[config.mk]
export PLATFORM = asap7
export DESIGN_NAME = seq_notas
export DESIGN_NICKNAME = d
export VERILOG_FILES = /design/src/rtl/seq_notas.sv
export SDC_FILE = /design/constraint.sdc
export NUM_CORES = 1
export LEC_CHECK = 0
export BUFFER_PORTS_ARGS = -buffer_cell BUFx2_ASAP7_75t_R
export CORE_AREA = 0.5 0.5 9.9 10.1
export CORNER = TC
export CTS_CLUSTER_SIZE = 28
export DETAILED_ROUTE_END_ITERATION = 12
export DIE_AREA = 0 0 10.4 10.6
export GPL_ROUTABILITY_DRIVEN = 0
export MAX_ROUTING_LAYER = M5
export PLACE_DENSITY = 0.76
export SYNTH_ARGS = -nofsm -noshare
export SYNTH_HDL_FRONTEND = slang
export SYNTH_SLANG_ARGS = --single-unit
[constraint.sdc]
# times in ps, capacitances in fF
create_clock -name clk -period 480 [get_ports clk]
set_input_delay 96 -clock clk [delete_from_list [all_inputs] [get_ports clk]]
set_output_delay 96 -clock clk [all_outputs]
set_load 2 [all_outputs]
[src/rtl/seq_notas.sv]
`default_nettype none
// ============================================================================
// seq_notas : buffers a phrase of notes, replays it into the note classifier
//             with spaced ok strobes, then reports the classifier's tipo.
// Rev 1.0
// ============================================================================
module seq_notas #(
    parameter int DEPTH   = 8,
    parameter int GAP     = 1,
    parameter int TIMEOUT = 15
) (
    input  logic       clk,
    input  logic       reset,
    input  logic       wr,
    input  logic [2:0] nota_in,
    input  logic       tom_in,
    input  logic       start,
    input  logic       fim_cls,
    input  logic [1:0] tipo_cls,
    output logic       rst_cls,
    output logic       ok_cls,
    output logic [2:0] nota_cls,
    output logic       tom_cls,
    output logic       busy,
    output logic       done,
    output logic [1:0] tipo_out,
    output logic [3:0] count,
    output logic       full,
    output logic       err
);
    localparam int            AW      = (DEPTH > 1) ? $clog2(DEPTH) : 1;
    localparam int            CW      = AW + 1;
    localparam logic [CW-1:0] DEPTH_C = CW'(DEPTH);
    localparam logic [CW-1:0] ONE_C   = CW'(1);

    typedef enum logic [2:0] {
        S_IDLE  = 3'd0,
        S_CLEAR = 3'd1,
        S_SEND  = 3'd2,
        S_GAP   = 3'd3,
        S_WAIT  = 3'd4,
        S_DONE  = 3'd5
    } state_t;

    state_t        state_q;
    logic [2:0]    mem_q [DEPTH];
    logic [AW-1:0] wp_q;
    logic [AW-1:0] rp_q;
    logic [CW-1:0] cnt_q;
    logic          tom_q;
    logic [2:0]    gap_q;
    logic [7:0]    tmo_q;

    logic          rst_cls_q;
    logic          ok_cls_q;
    logic [2:0]    nota_cls_q;
    logic          tom_cls_q;
    logic          busy_q;
    logic          done_q;
    logic [1:0]    tipo_q;
    logic          err_q;

    logic          full_d;
    logic          wr_acc_d;
    logic          fim_take_d;
    logic [CW-1:0] cnt_wr_d;
    logic [AW-1:0] rp_nx_d;

    assign full_d     = (cnt_q == DEPTH_C);
    assign wr_acc_d   = (state_q == S_IDLE) && wr && !full_d;
    assign cnt_wr_d   = wr_acc_d ? (cnt_q + ONE_C) : cnt_q;
    assign rp_nx_d    = rp_q + AW'(1);
    assign fim_take_d = fim_cls &&
                        ((state_q == S_SEND) || (state_q == S_GAP) || (state_q == S_WAIT));

    // Note storage carries no reset: occupancy is tracked by cnt_q alone.
    always_ff @(posedge clk) begin
        if (wr_acc_d) begin
            mem_q[wp_q] <= nota_in;
        end
    end

    always_ff @(posedge clk or posedge reset) begin
        if (reset) begin
            state_q    <= S_IDLE;
            wp_q       <= '0;
            rp_q       <= '0;
            cnt_q      <= '0;
            tom_q      <= 1'b0;
            gap_q      <= '0;
            tmo_q      <= '0;
            rst_cls_q  <= 1'b0;
            ok_cls_q   <= 1'b0;
            nota_cls_q <= '0;
            tom_cls_q  <= 1'b0;
            busy_q     <= 1'b0;
            done_q     <= 1'b0;
            tipo_q     <= '0;
            err_q      <= 1'b0;
        end else begin
            rst_cls_q <= 1'b0;
            ok_cls_q  <= 1'b0;
            done_q    <= 1'b0;

            if (fim_take_d) begin
                // Early or on-time result: drop whatever is left of the phrase.
                tipo_q  <= tipo_cls;
                cnt_q   <= '0;
                rp_q    <= wp_q;
                done_q  <= 1'b1;
                state_q <= S_DONE;
            end else begin
                case (state_q)
                    S_IDLE: begin
                        cnt_q <= cnt_wr_d;
                        if (wr_acc_d) begin
                            wp_q <= wp_q + AW'(1);
                            if (cnt_q == '0) begin
                                tom_q <= tom_in;
                            end
                        end
                        if (start && (cnt_wr_d != '0)) begin
                            err_q     <= 1'b0;
                            rst_cls_q <= 1'b1;
                            busy_q    <= 1'b1;
                            state_q   <= S_CLEAR;
                        end else if (wr && full_d) begin
                            err_q <= 1'b1;
                        end
                    end
                    S_CLEAR: begin
                        ok_cls_q   <= 1'b1;
                        nota_cls_q <= mem_q[rp_q];
                        tom_cls_q  <= tom_q;
                        state_q    <= S_SEND;
                    end
                    S_SEND: begin
                        rp_q  <= rp_nx_d;
                        cnt_q <= cnt_q - ONE_C;
                        if (cnt_q == ONE_C) begin
                            tmo_q   <= '0;
                            state_q <= S_WAIT;
                        end else if (GAP == 0) begin
                            ok_cls_q   <= 1'b1;
                            nota_cls_q <= mem_q[rp_nx_d];
                            state_q    <= S_SEND;
                        end else begin
                            gap_q   <= '0;
                            state_q <= S_GAP;
                        end
                    end
                    S_GAP: begin
                        if (gap_q == 3'(GAP - 1)) begin
                            ok_cls_q   <= 1'b1;
                            nota_cls_q <= mem_q[rp_q];
                            state_q    <= S_SEND;
                        end else begin
                            gap_q <= gap_q + 3'd1;
                        end
                    end
                    S_WAIT: begin
                        if (tmo_q == 8'(TIMEOUT)) begin
                            tipo_q  <= 2'b00;
                            err_q   <= 1'b1;
                            done_q  <= 1'b1;
                            state_q <= S_DONE;
                        end else begin
                            tmo_q <= tmo_q + 8'd1;
                        end
                    end
                    S_DONE: begin
                        busy_q  <= 1'b0;
                        state_q <= S_IDLE;
                    end
                    default: begin
                        busy_q  <= 1'b0;
                        state_q <= S_IDLE;
                    end
                endcase
            end
        end
    end

    // The count port is 4 bits wide; a completely full 16-deep buffer reads 0 with full set.
    generate
        if (CW >= 4) begin : g_cnt_trunc
            assign count = cnt_q[3:0];
        end else begin : g_cnt_ext
            assign count = {{(4 - CW){1'b0}}, cnt_q};
        end
    endgenerate

    assign rst_cls  = rst_cls_q;
    assign ok_cls   = ok_cls_q;
    assign nota_cls = nota_cls_q;
    assign tom_cls  = tom_cls_q;
    assign busy     = busy_q;
    assign done     = done_q;
    assign tipo_out = tipo_q;
    assign full     = full_d;
    assign err      = err_q;

endmodule
`default_nettype wire

# Word level (Yosys, flattened, before mapping)

Memory sizes are Yosys's and may differ from the RTL's.
Cells that the tools add are included.

Memories: 1
Register bits after elaboration: 36
Word-level logic and storage cells: 112
Output and inout bits: 16
Memory bits (writable): 24

$add $sub $neg: 6
Mux-type cells: 39
Bitwise logic cells: 2
Equality and inequality tests: 18
Reductions and logical operators: 31

Memory list:

| name  | depth | bits a word | read ports | clocked after Yosys merged registers in | wr ports | line | source |
|---|---|---|---|---|---|---|---|
| mem_q | 8     | 3           | 1          | 0                                       | 1        | 46   | `logic [2:0] mem_q [DEPTH];` |

Operator list:

| cell                                           | number |
|---|---|
| 2-to-1 mux 3 bit                               | 10 |
| 2-to-1 mux 8 bit                               | 2 |
| one-hot mux 8 bit (2 select lines)             | 1 |
| AND reduction 4 bit                            | 4 |
| one-hot mux 3 bit (5 select lines)             | 1 |
| 2-to-1 mux 1 bit                               | 14 |
| nonzero test 2 bit                             | 7 |
| one-hot mux 3 bit (2 select lines)             | 2 |
| AND reduction 3 bit                            | 4 |
| adder 3 x 1 -> 3 bit (second input constant)   | 3 |
| != test 3 x 2 -> 1 bit (second input constant) | 3 |
| adder 8 x 1 -> 8 bit (second input constant)   | 1 |
| == test 8 x 4 -> 1 bit (second input constant) | 1 |
| 2-to-1 mux 4 bit                               | 2 |
| != test 2 x 1 -> 1 bit (second input constant) | 4 |
| one-hot mux 4 bit (2 select lines)             | 1 |
| == test 3 x 2 -> 1 bit (second input constant) | 2 |
| logical NOT 3 bit                              | 2 |
| 2-to-1 mux 2 bit                               | 3 |
| != test 2 bit (second input constant)          | 3 |
| one-hot mux 1 bit (2 select lines)             | 3 |
| logical AND 1 bit                              | 5 |
| adder 4 x 1 -> 4 bit (second input constant)   | 1 |
| == test 4 x 1 -> 1 bit (second input constant) | 1 |
| 13 further kinds                               | 16 |

# Logic depth before layout (Yosys ltp)

Gate-level depths: netlist (run 1).

Depth after elaboration: 9
Depth in mapped cells: 7
Mapped depth without buffers: 5

# Worst setup path before layout (run 1)

Ideal clock, no wire load.

Path type: register to register
Start: reg state_q[2]
End: reg tmo_q[7]
Buffers on the path: 2
Data arrival time: 259.8 ps
Library setup time: 19.7 ps
Stages on the path, launching flop included: 7
Path slack: 200.5 ps
Cell sequence: DFFASRHQNx1 -> BUFx3 -> OR3x1 -> NAND2x1 -> BUFx3 -> OR5x1 -> AND3x2

Word-level cells in the longest chain between the ends: 6
Elaborated cells between the ends (all ways): 12
Classes of those cells: 5 x eq/ne; 1 x mux; 1 x bitwise; 5 x reduce/logical

Ends and longest elaborated chain:

| what                                             | line    | source |
|---|---|---|
| start: declaration                               | 45      | `state_t state_q;` |
| start signal: assignment                         | 85      | `state_q <= S_IDLE;` |
| start signal: assignment                         | 111     | `state_q <= S_DONE;` |
| start signal: assignment                         | 126     | `state_q <= S_CLEAR;` |
| == test 3 x 2 -> 1 bit, on equally long branches | 74, 113 |  |
| logical OR 1 bit (2 in series)                   | 74      | `((state_q == S_SEND) \|\| (state_q == S_GAP) \|\| (state_q == S_WAIT));` |
| logical AND 1 bit                                | 73      | `assign fim_take_d = fim_cls &&` |
| inverter 1 bit (no line)                         | --      |  |
| AND reduction 4 bit (no line)                    | --      |  |
| end signal: assignment                           | 168     | `tmo_q <= tmo_q + 8'd1;` |
| end: declaration                                 | 52      | `logic [7:0] tmo_q;` |

Several ways; a longest one is shown, not always the timed one.
A chain may end at the register's enable or synchronous reset.

# Worst setup path in the final report (run 1)

Start: reg cnt_q[2], in the netlist count[2]
End: out full

Word-level cells in the longest chain between the ends: 1

Ends and longest elaborated chain:

| what                     | line | source |
|---|---|---|
| start: declaration       | 49   | `logic [CW-1:0] cnt_q;` |
| start signal: assignment | 115  | `cnt_q <= cnt_wr_d;` |
| start signal: assignment | 139  | `cnt_q <= cnt_q - ONE_C;` |
| == test 4 bit            | 69   | `assign full_d = (cnt_q == DEPTH_C);` |
| end: declaration         | 28   | `output logic full,` |

Every way passes these cells.

==> results of run 1 <==
==> power by group <==
part	total [mW]	switching (mW)	leakage [nW]	internal (mW)
registers	0.334	0.0905	11.4	0.243
clock network	0.115	0.0593	2.16	0.0557
logic	0.370	0.173	23.3	0.197
total	0.819	0.323	36.8	0.496
==> final cells by class <==
| class | count | area share [%] |
|---|---|---|
| sequential | 60 | 38.0 |
| multi-input combinational | 233 | 44.4 |
| clock inverter | 4 | 0.618 |
| inverter | 50 | 4.06 |
| timing repair buffer | 27 | 3.65 |
| tie | 36 | 2.90 |
| tap | 70 | 3.76 |
| clock buffer | 12 | 2.61 |
==> Yosys cell counts, drive strengths merged, types with 2 or more instances <==
master	number
AND2	8
AND3	21
AND4	10
AO21	38
AO211	2
AO32	3
AOI21	5
BUF	20
DFFASRHQN	36
DFFHQN	24
INV	50
NAND2	24
NAND3	4
NOR2	33
NOR3	2
OA21	20
OA211	14
OAI21	6
OAI22	5
OR2	4
OR3	17
OR4	2
OR5	4
XNOR2	6
==> flip-flops by register name, summed over array words and instances (netlist names), 2 cells and up <==
register and cells:
count 4, mem_q 24, nota_cls 3, wp_q 3
tmo_q 8, tipo_out 2, gap_q 3, rp_q 3
state_q 3
==> per-layer routing <==
metal	vias to the layer above	global-route usage, %
M1	1304	-
M2	1794	25.5
M3	207	17.9
M4	19	2.87
M5	0	3.00
M6	0	-
M7	-	-
==> placed cells by master (no fill, tap or decap), drive strengths merged, types with 10 or more instances in the layout <==
cell | Yosys | layout
AND3 | 21 | 21
AND4 | 10 | 10
AO21 | 38 | 38
BUF | 20 | 39
DFFASRHQN | 36 | 36
DFFHQN | 24 | 24
INV | 50 | 54
NAND2 | 24 | 24
NOR2 | 33 | 33
OA21 | 20 | 20
OA211 | 14 | 14
OR3 | 17 | 17
TIEHI | 1 | 36
==> per-stage QoR <==
| step | area [um2] | power [mW] | hold slack, ps |
|---|---|---|---|
| 5_1_grt | 54.3 | 0.851 | 38.1 |
| 6_report | 54.3 | 0.819 | 43.8 |
| 4_1_cts | 54.3 | 0.820 | 41.9 |
| 3_5_place_dp | 52.5 | 0.708 | 57.1 |
| 3_3_place_gp | 52.5 | 0.704 | 57.4 |
| 2_1_floorplan | 50.2 | 0.674 | 55.5 |
==> cell families (layout without fill, tap and decap cells) <==
family,Yosys count,count (layout)
xor gates and xnor gates,6,6
AOI/OAI and AO/OA,97,97
other,1,36
DFF,60,60
buffers and inverters,70,93
and+or+nand+nor,130,130
==> how the worst max path moves through the flow <==
stage                     from        to  slack (ps)  cells past startpoint
finish                count[2]      full         132                      3
global route          count[2]      full         120                      3
CTS                   count[2]      full         129                      3
detailed placement  state_q[2]  tmo_q[7]         149                      5
global placement    state_q[2]  tmo_q[7]         155                      5
floorplan           state_q[2]  tmo_q[7]         201                      6
==> worst max-delay path: cells and delay by family (launching register included) <==
kind                   cells  cell delay (ps)
and+or+nand+nor            2               65
DFF                        1               95
buffers and inverters      1               27
==> qor.yml, run 1 <==
yosysSeqAreaShare_pct: 42.4
hp-class: "in2reg"
start_util_pct: 55.1
holdPathStages: 3
hold_viol: 0
period_minus_slack_ps: 348
power_per_cell_area_nw_per_um2: 15100
hp-start: "tipo_cls[1]"
finish.utilization_pct: 61.5
rsz0062_at_grt: "no"
cts_max_path_buffers: 2
crit_chain: "NAND3x2 -> NOR2x1 -> BUFx2"
m4WireLength_um: 78
synthXorXnorAreaFrac_pct: 1.98
setup_viol: 0
cts.htree.levels: 3
netlist.area_leader.share_pct: 28.0
cts_sinks: 60
drtIter0Drc: 41
synthTopCellsByArea: "DFFASRHQNx1, DFFHQNx1, AO21x1"
synthFlopType: "DFFASRHQNx1"
post-route-period-util_pct: 72.5
routed_wl_um: 833
dp_hpwl_um: 592
multi_input_area_um2: 24.1
areaGrowthSynthToFinish_pct: 11.5
synthCells: 364
port_buffers: 26
ant_nets: 0
reg2reg_depth: 5
worst_pin_slew_ps: 213
wl_m2_um: 345
yosys_warnings: 1
nFillCells: 486
rrSetupSlack_ps: 138
critPathMaxStageDelay_ps: 95
rr_startpoint: "state_q[2]"
synthAdderAreaFrac_pct: 0
grt_pass1_wl_mm: 1.41
ir_drop_uv: 3540
setup_tns_ps: 0
setup_ws_ps: 132
grt_max_degree: 37
yosys.area_share.simple_pct: 25.7
viasPerCell: 6.76
core_area_um2: 88.3
root_buffer: "BUFx2"
vias: 3324
grt_usage_pct: 13.0
crit_slowest_cell: "DFFASRHQNx1"
status: "finished clean"
layout.nets: 428
drive_gt1_share_pct: 25.4
max-cap-violations: 0
routedWlPerCell_um: 1.69
path_clk_slew_ps: 33
cts_resized: 0
ys_ff_latch: 60
highest_layer: "M5"
ctsHoldBuffers: 0
async_flop_share_pct: 60.0
dieWidth_um: 10.4
critPathRequiredTime_ps: 384
leakage_nw: 36.8
worstReg2RegEnd: "tmo_q[7]"
start_kind: "flip-flop"
synth-compound-area-share_pct: 21.8
cts_setup_buffers: 0
synth_comb_area_leader: "simple AND/OR/NAND/NOR gates"
dp_slack_ps: 149
cts_tree: "built"
place_inst: 476
regArea_um2: 20.6
slew_headroom_pct: 33.4
synth.cell_area_um2: 48.7
stdcell_count: 492
wl_m3_um: 391
cts_made_buffers: 9
yosysTopAreaCell: "DFFASRHQNx1"
min_to: "tipo_out[1]"
syn_avg_cell_area_um2: 0.134
grt_pass1_vias: 2940
clkLatencyLatePin_ps: 65
die_area_um2: 110
critPathArrivalTime_ps: 252
cp-end-kind: "output port"
overflow: 0
slew_violations: 0
die_h_um: 10.6
first_pass_iters: 4
clock.fmax_mhz: 2870
io_pins: 27
drc: 0
num_antenna_cells: 0
path_max_fanout: 7
rows: 35
clock_skew_ps: 6.32
synth_cell_types: 38
critical_path_class: "reg2out"
No activity file was read; power rests on OpenSTA's default activity.
==> run 2, diff against run 1 <==
- clock period: 480 -> 330 ps (I/O delays scaled with it)
==> run 2 against run 1 <==
First-iteration DRC count rose by 66%. Design area is 0.75% higher. Sequential power increased by 37%. Global-route usage fell by 0.58 points. Critical path type unchanged. Largest power group unchanged.
==> qor.yml, run 2 (same netlist as run 1, synthesis figures left out) <==
status: "finished clean"
layout.nets: 437
die_h_um: 10.6
rrSetupSlack_ps: 25
grt_pass1_wl_mm: 1.35
cts_sinks: 60
cts_resized: 0
path_clk_slew_ps: 33
clock_power_share_pct: 11.5
cts_max_path_buffers: 2
power_frac_comb_pct: 49.8
seqPwrFrac_pct: 38.7
finish.utilization_pct: 61.9
wl_m2_um: 351
drive_gt1_share_pct: 26.9
grt_usage_pct: 12.4
rows: 35
m4WireLength_um: 67
ant_nets: 0
overflow: 0
worstReg2RegEnd: "tmo_q[7]"
critical_path_class: "reg2out"
start_kind: "flip-flop"
final_cell_mix: "INVx1, AO21x1, DFFASRHQNx1, TIEHIx1, BUFx2"
die_area_um2: 110
areaGrowthSynthToFinish_pct: 12.4
vias: 3316
dieWidth_um: 10.4
rr_startpoint: "state_q[0]"
critPathRequiredTime_ps: 264
worst_pin_slew_ps: 109
cts_tree: "built"
swShare_pct: 40.0
wl_m3_um: 379
cp-end-kind: "output port"
rsz0062_at_grt: "no"
cts_setup_buffers: 0
path_max_fanout: 7
crit_start: "count[2]"
crit_path_end: "full"
routedWlPerCell_um: 1.62
routed_wl_um: 814
p_int_uw: 707
start_util_pct: 55.1
critPathArrivalTime_ps: 248
setup_viol: 0
cts_made_buffers: 9
period_minus_slack_ps: 314
hp-class: "in2reg"
leakage_nw: 37.2
root_buffer: "BUFx2"
max-cap-violations: 0
slew_violations: 0
clock_skew_ps: 6.06
ir_drop_uv: 5980
p_sw_uw: 472
core_area_um2: 88.3
first_pass_iters: 4
largest_register: "mem_q"
num_antenna_cells: 0
ctsHoldBuffers: 0
drtIter0Drc: 68
setup_tns_ps: 0
nFillCells: 481
clkLatencyLatePin_ps: 63
power_per_cell_area_nw_per_um2: 21600
io_pins: 27
post-route-period-util_pct: 95.1
viasPerCell: 6.62
hold_viol: 0
drc: 0
slew_headroom_pct: 65.8
port_buffers: 26
clock.fmax_mhz: 3190
largest_register_ffs: 24
grt_pass1_vias: 3024
final_common_cell: "INVx1"
dp_hpwl_um: 597
reg2reg_depth: 5
cts.htree.levels: 3
grt_max_degree: 37
[run 2: through the flow]
stage / power (mW) / worst slack, ps / instances / area, um2 / hold WS, ps
global placement: 1.04 / 37.8 / 485 / 53.3 / 57.7
CTS: 1.18 / 14.4 / 501 / 54.7 / 16.3
finish: 1.18 / 16.1 / 501 / 54.7 / 17.0
detailed placement: 1.05 / 34.2 / 485 / 53.3 / 58.1
floorplan: 0.980 / 50.5 / 399 / 50.2 / 55.5
global route: 1.22 / 4.08 / 501 / 54.7 / 10.6
[run 2: how the worst min path moves through the flow]
stage | cells after the start | start | to
floorplan | 1 | tipo_out[0] | tipo_out[0]
global placement | 1 | tom_cls | tom_cls
detailed placement | 1 | tipo_out[0] | tipo_out[0]
CTS | 3 | tipo_cls[1] | tipo_out[1]
global route | 3 | tipo_cls[1] | tipo_out[1]
finish | 3 | tipo_cls[0] | tipo_out[0]
[run 2: cell type report]
cell class	count	area [um2]	area share, %
clock buffer	11	0.933	1.71
timing repair buffer	36	2.77	5.07
clock inverter	5	0.437	0.800
inverter	50	2.20	4.03
tap	70	2.04	3.73
tie	36	1.57	2.88
multi-input combinational	233	24.1	44.0
sequential	60	20.6	37.7
[run 2: worst max-delay path: stages (launching register included)]
cell and delay (ps):
DFFASRHQNx1 94, NAND3x2 44, NOR2x1 21, BUFx2 26
[run 2: power groups by stage]
stage	Sequential [mW]	Clock (mW)	Combinational [mW]
2_1_floorplan	0.431	0	0.549
3_3_place_gp	0.464	0	0.579
3_5_place_dp	0.465	0	0.584
4_1_cts	0.457	0.137	0.586
5_1_grt	0.465	0.145	0.615
6_report	0.457	0.135	0.587
[run 2: per-layer routing]
| metal | up-vias | share of wire (%) | global-route usage [%] |
|---|---|---|---|
| M1 | 1322 | - | - |
| M2 | 1801 | 43 | 24.5 |
| M3 | 176 | 47 | 17.6 |
| M4 | 17 | 8.2 | 1.96 |
| M5 | 0 | 2.0 | 2.92 |
| M6 | 0 | 0 | - |
| M7 | - | 0 | - |
==> run 3, diff against run 2 <==
- ABC_AREA: unset -> 1
- CORE_AREA: 0.5 0.5 9.9 10.1 -> 0.5 0.5 9.8 10
- CTS_CLUSTER_DIAMETER: unset -> 10
- DIE_AREA: 0 0 10.4 10.6 -> 0 0 10.3 10.5
- GPL_TIMING_DRIVEN: unset -> 0
==> run 3 against run 2 <==
Setup slack worse by 9.7 ps. Sequential power about the same. Hold slack better by 2.2 ps. Die area down 1.9%. Design area up 3.0%. Count of clock-buffer cells in the layout up 2. Critical path depth up 7.
==> qor.yml, run 3 <==
yosys_warnings: 1
yosysSeqAreaShare_pct: 43.4
leakage_nw: 41.6
reg2reg_depth: 10
overflow: 0
worst_pin_slew_ps: 99.5
rr_startpoint: "state_q[1]"
finish.utilization_pct: 64.6
clock.fmax_mhz: 3090
setup_ws_ps: 6.46
worstReg2RegEnd: "rp_q[0]"
start_kind: "flip-flop"
critical_path_class: "reg2reg"
cp-end-kind: "flip-flop"
p_int_uw: 784
postLayoutCellArea_um2: 56.4
core_area_um2: 87.3
synthTopCellsByArea: "DFFASRHQNx1, DFFHQNx1, AO21x1"
hold_slack_ps: 19.2
clkLatencyLatePin_ps: 62
viasPerCell: 6.34
yosysTopAreaCell: "DFFASRHQNx1"
power_per_cell_area_nw_per_um2: 23000
die_area_um2: 108
root_buffer: "BUFx2"
ir_drop_uv: 5640
largest_register: "mem_q"
netlist.area_leader.share_pct: 28.7
path_clk_slew_ps: 32
synthCells: 354
cts.htree.levels: 3
cts_sinks: 60
port_buffers: 26
cts_max_path_buffers: 2
power_frac_comb_pct: 52.7
synth_comb_area_leader: "simple AND/OR/NAND/NOR gates"
place_area_um2: 53.1
routedWlPerCell_um: 1.57
final_cell_mix: "AO21x1, NAND2x1, INVx1, BUFx2"
die_h_um: 10.5
async_flop_share_pct: 60.0
swShare_pct: 39.6
period_minus_slack_ps: 324
ctsHoldBuffers: 0
dieWidth_um: 10.3
grt_pass1_wl_mm: 1.36
vias: 3267
grt_pass1_vias: 2997
nFillCells: 478
clock_power_share_pct: 11.9
final_common_cell: "AO21x1"
path_max_fanout: 10
critPathArrivalTime_ps: 365
status: "finished clean"
p_sw_uw: 513
drc: 0
ant_nets: 0
routed_wl_um: 808
critPathRequiredTime_ps: 372
ys_ff_latch: 60
io_pins: 27
drtIter0Drc: 82
drive_gt1_share_pct: 30.1
hp-class: "in2async"
start_util_pct: 54.6
rrSetupSlack_ps: 6
num_antenna_cells: 0
crit_chain: "NAND2x2 -> NOR2x2 -> INVx5 -> NAND2x1 -> NAND2x1 -> BUFx2 -> INVx2 -> AO21x1 -> AO21x1 -> OAI21x1"
max-cap-violations: 0
yosys.area_share.simple_pct: 24.2
synth-compound-area-share_pct: 22.4
largest_register_ffs: 24
rsz0062_at_grt: "yes"
setup_tns_ps: 0
dp_hpwl_um: 565
rows: 35
yosys-top-cells-count: "AO21x1, NAND2x1, INVx1"
synthXorXnorAreaFrac_pct: 3.03
synth_cell_types: 31
critPathMaxStageDelay_ps: 79
synthAdderAreaFrac_pct: 0
layout.nets: 451
clock_skew_ps: 6.63
crit_slowest_cell: "DFFASRHQNx1"
grt_max_degree: 37
synthFlopType: "DFFASRHQNx1"
areaGrowthSynthToFinish_pct: 18.4
slew_headroom_pct: 68.9
setup_viol: 0
slew_violations: 0
cts_tree: "built"
regArea_um2: 20.6
grt_usage_pct: 12.5
multi_input_area_um2: 23.8
first_pass_iters: 4
synth.cell_area_um2: 47.6
hold_viol: 0
post-route-period-util_pct: 98.0
seqPwrFrac_pct: 35.4
cts_made_buffers: 9
syn_avg_cell_area_um2: 0.134
dp_slack_ps: -30.2
[run 3: per-layer routing]
layer | global-route usage, % | share of wire (%) | vias to the layer above | wire length [um]
M1 | - | - | 1294 | -
M2 | 23.5 | 41 | 1790 | 330
M3 | 18.5 | 49 | 160 | 395
M4 | 2.35 | 7.7 | 23 | 62
M5 | 2.92 | 2.5 | 0 | 20
M6 | - | 0 | 0 | 0
M7 | - | 0 | - | 0
[run 3: power groups by stage]
stage | combinational, mW | sequential (mW) | clock [mW]
floorplan | 0.566 | 0.459 | 0
global placement | 0.633 | 0.470 | 0
detailed placement | 0.640 | 0.472 | 0
CTS | 0.660 | 0.461 | 0.156
global route | 0.716 | 0.466 | 0.164
finish | 0.684 | 0.459 | 0.155
[run 3: worst max-delay path by stage]
stage	start	end	cells past startpoint
4_1_cts	state_q[1]	gap_q[1]	9
3_5_place_dp	state_q[0]	rp_q[0]	10
6_report	state_q[1]	rp_q[0]	10
3_3_place_gp	state_q[0]	rp_q[0]	10
2_1_floorplan	state_q[0]	rp_q[0]	10
5_1_grt	state_q[1]	rp_q[0]	10
[run 3: worst max-delay path, delay by kind of cell, from the launching register on]
family	cells	cell delay, ps
compound gates	3	66
flops	1	79
buf+inv	3	75
simple gates	4	81
[run 3: cell families (layout without fill, tap and decap cells)]
family                 after synthesis  after routing
AND/OR/NAND/NOR                    120            120
buffers and inverters               57            113
other                                1             36
XOR/XNOR                             9              9
AO/OA/AOI/OAI                      107            107
flip-flops                          60             60
[run 3: final cells by class]
cell class              instances  share of cell area, %
plain buffers                   9                   1.91
clock buffers                  13                   2.48
clock inverters                 3                  0.388
inverters                      48                   4.01
multi-input cells             236                   42.3
flip-flops and latches         60                   36.6
well taps                      70                   3.62
tie cells                      36                   2.79
repair buffers                 40                   5.85
[run 3: metrics by stage]
stage / power, mW / cells
finish: 1.30 / 515
global route: 1.35 / 515
CTS: 1.28 / 506
detailed placement: 1.11 / 485
global placement: 1.10 / 485
floorplan: 1.02 / 389
[run 3: timing repair]
item,in CTS,in global routing
setup buffers,5,7
endpoints found under the hold margin,0,0
endpoints found under the setup margin,32,20
gates resized for setup,4,2
pin swaps,0,2
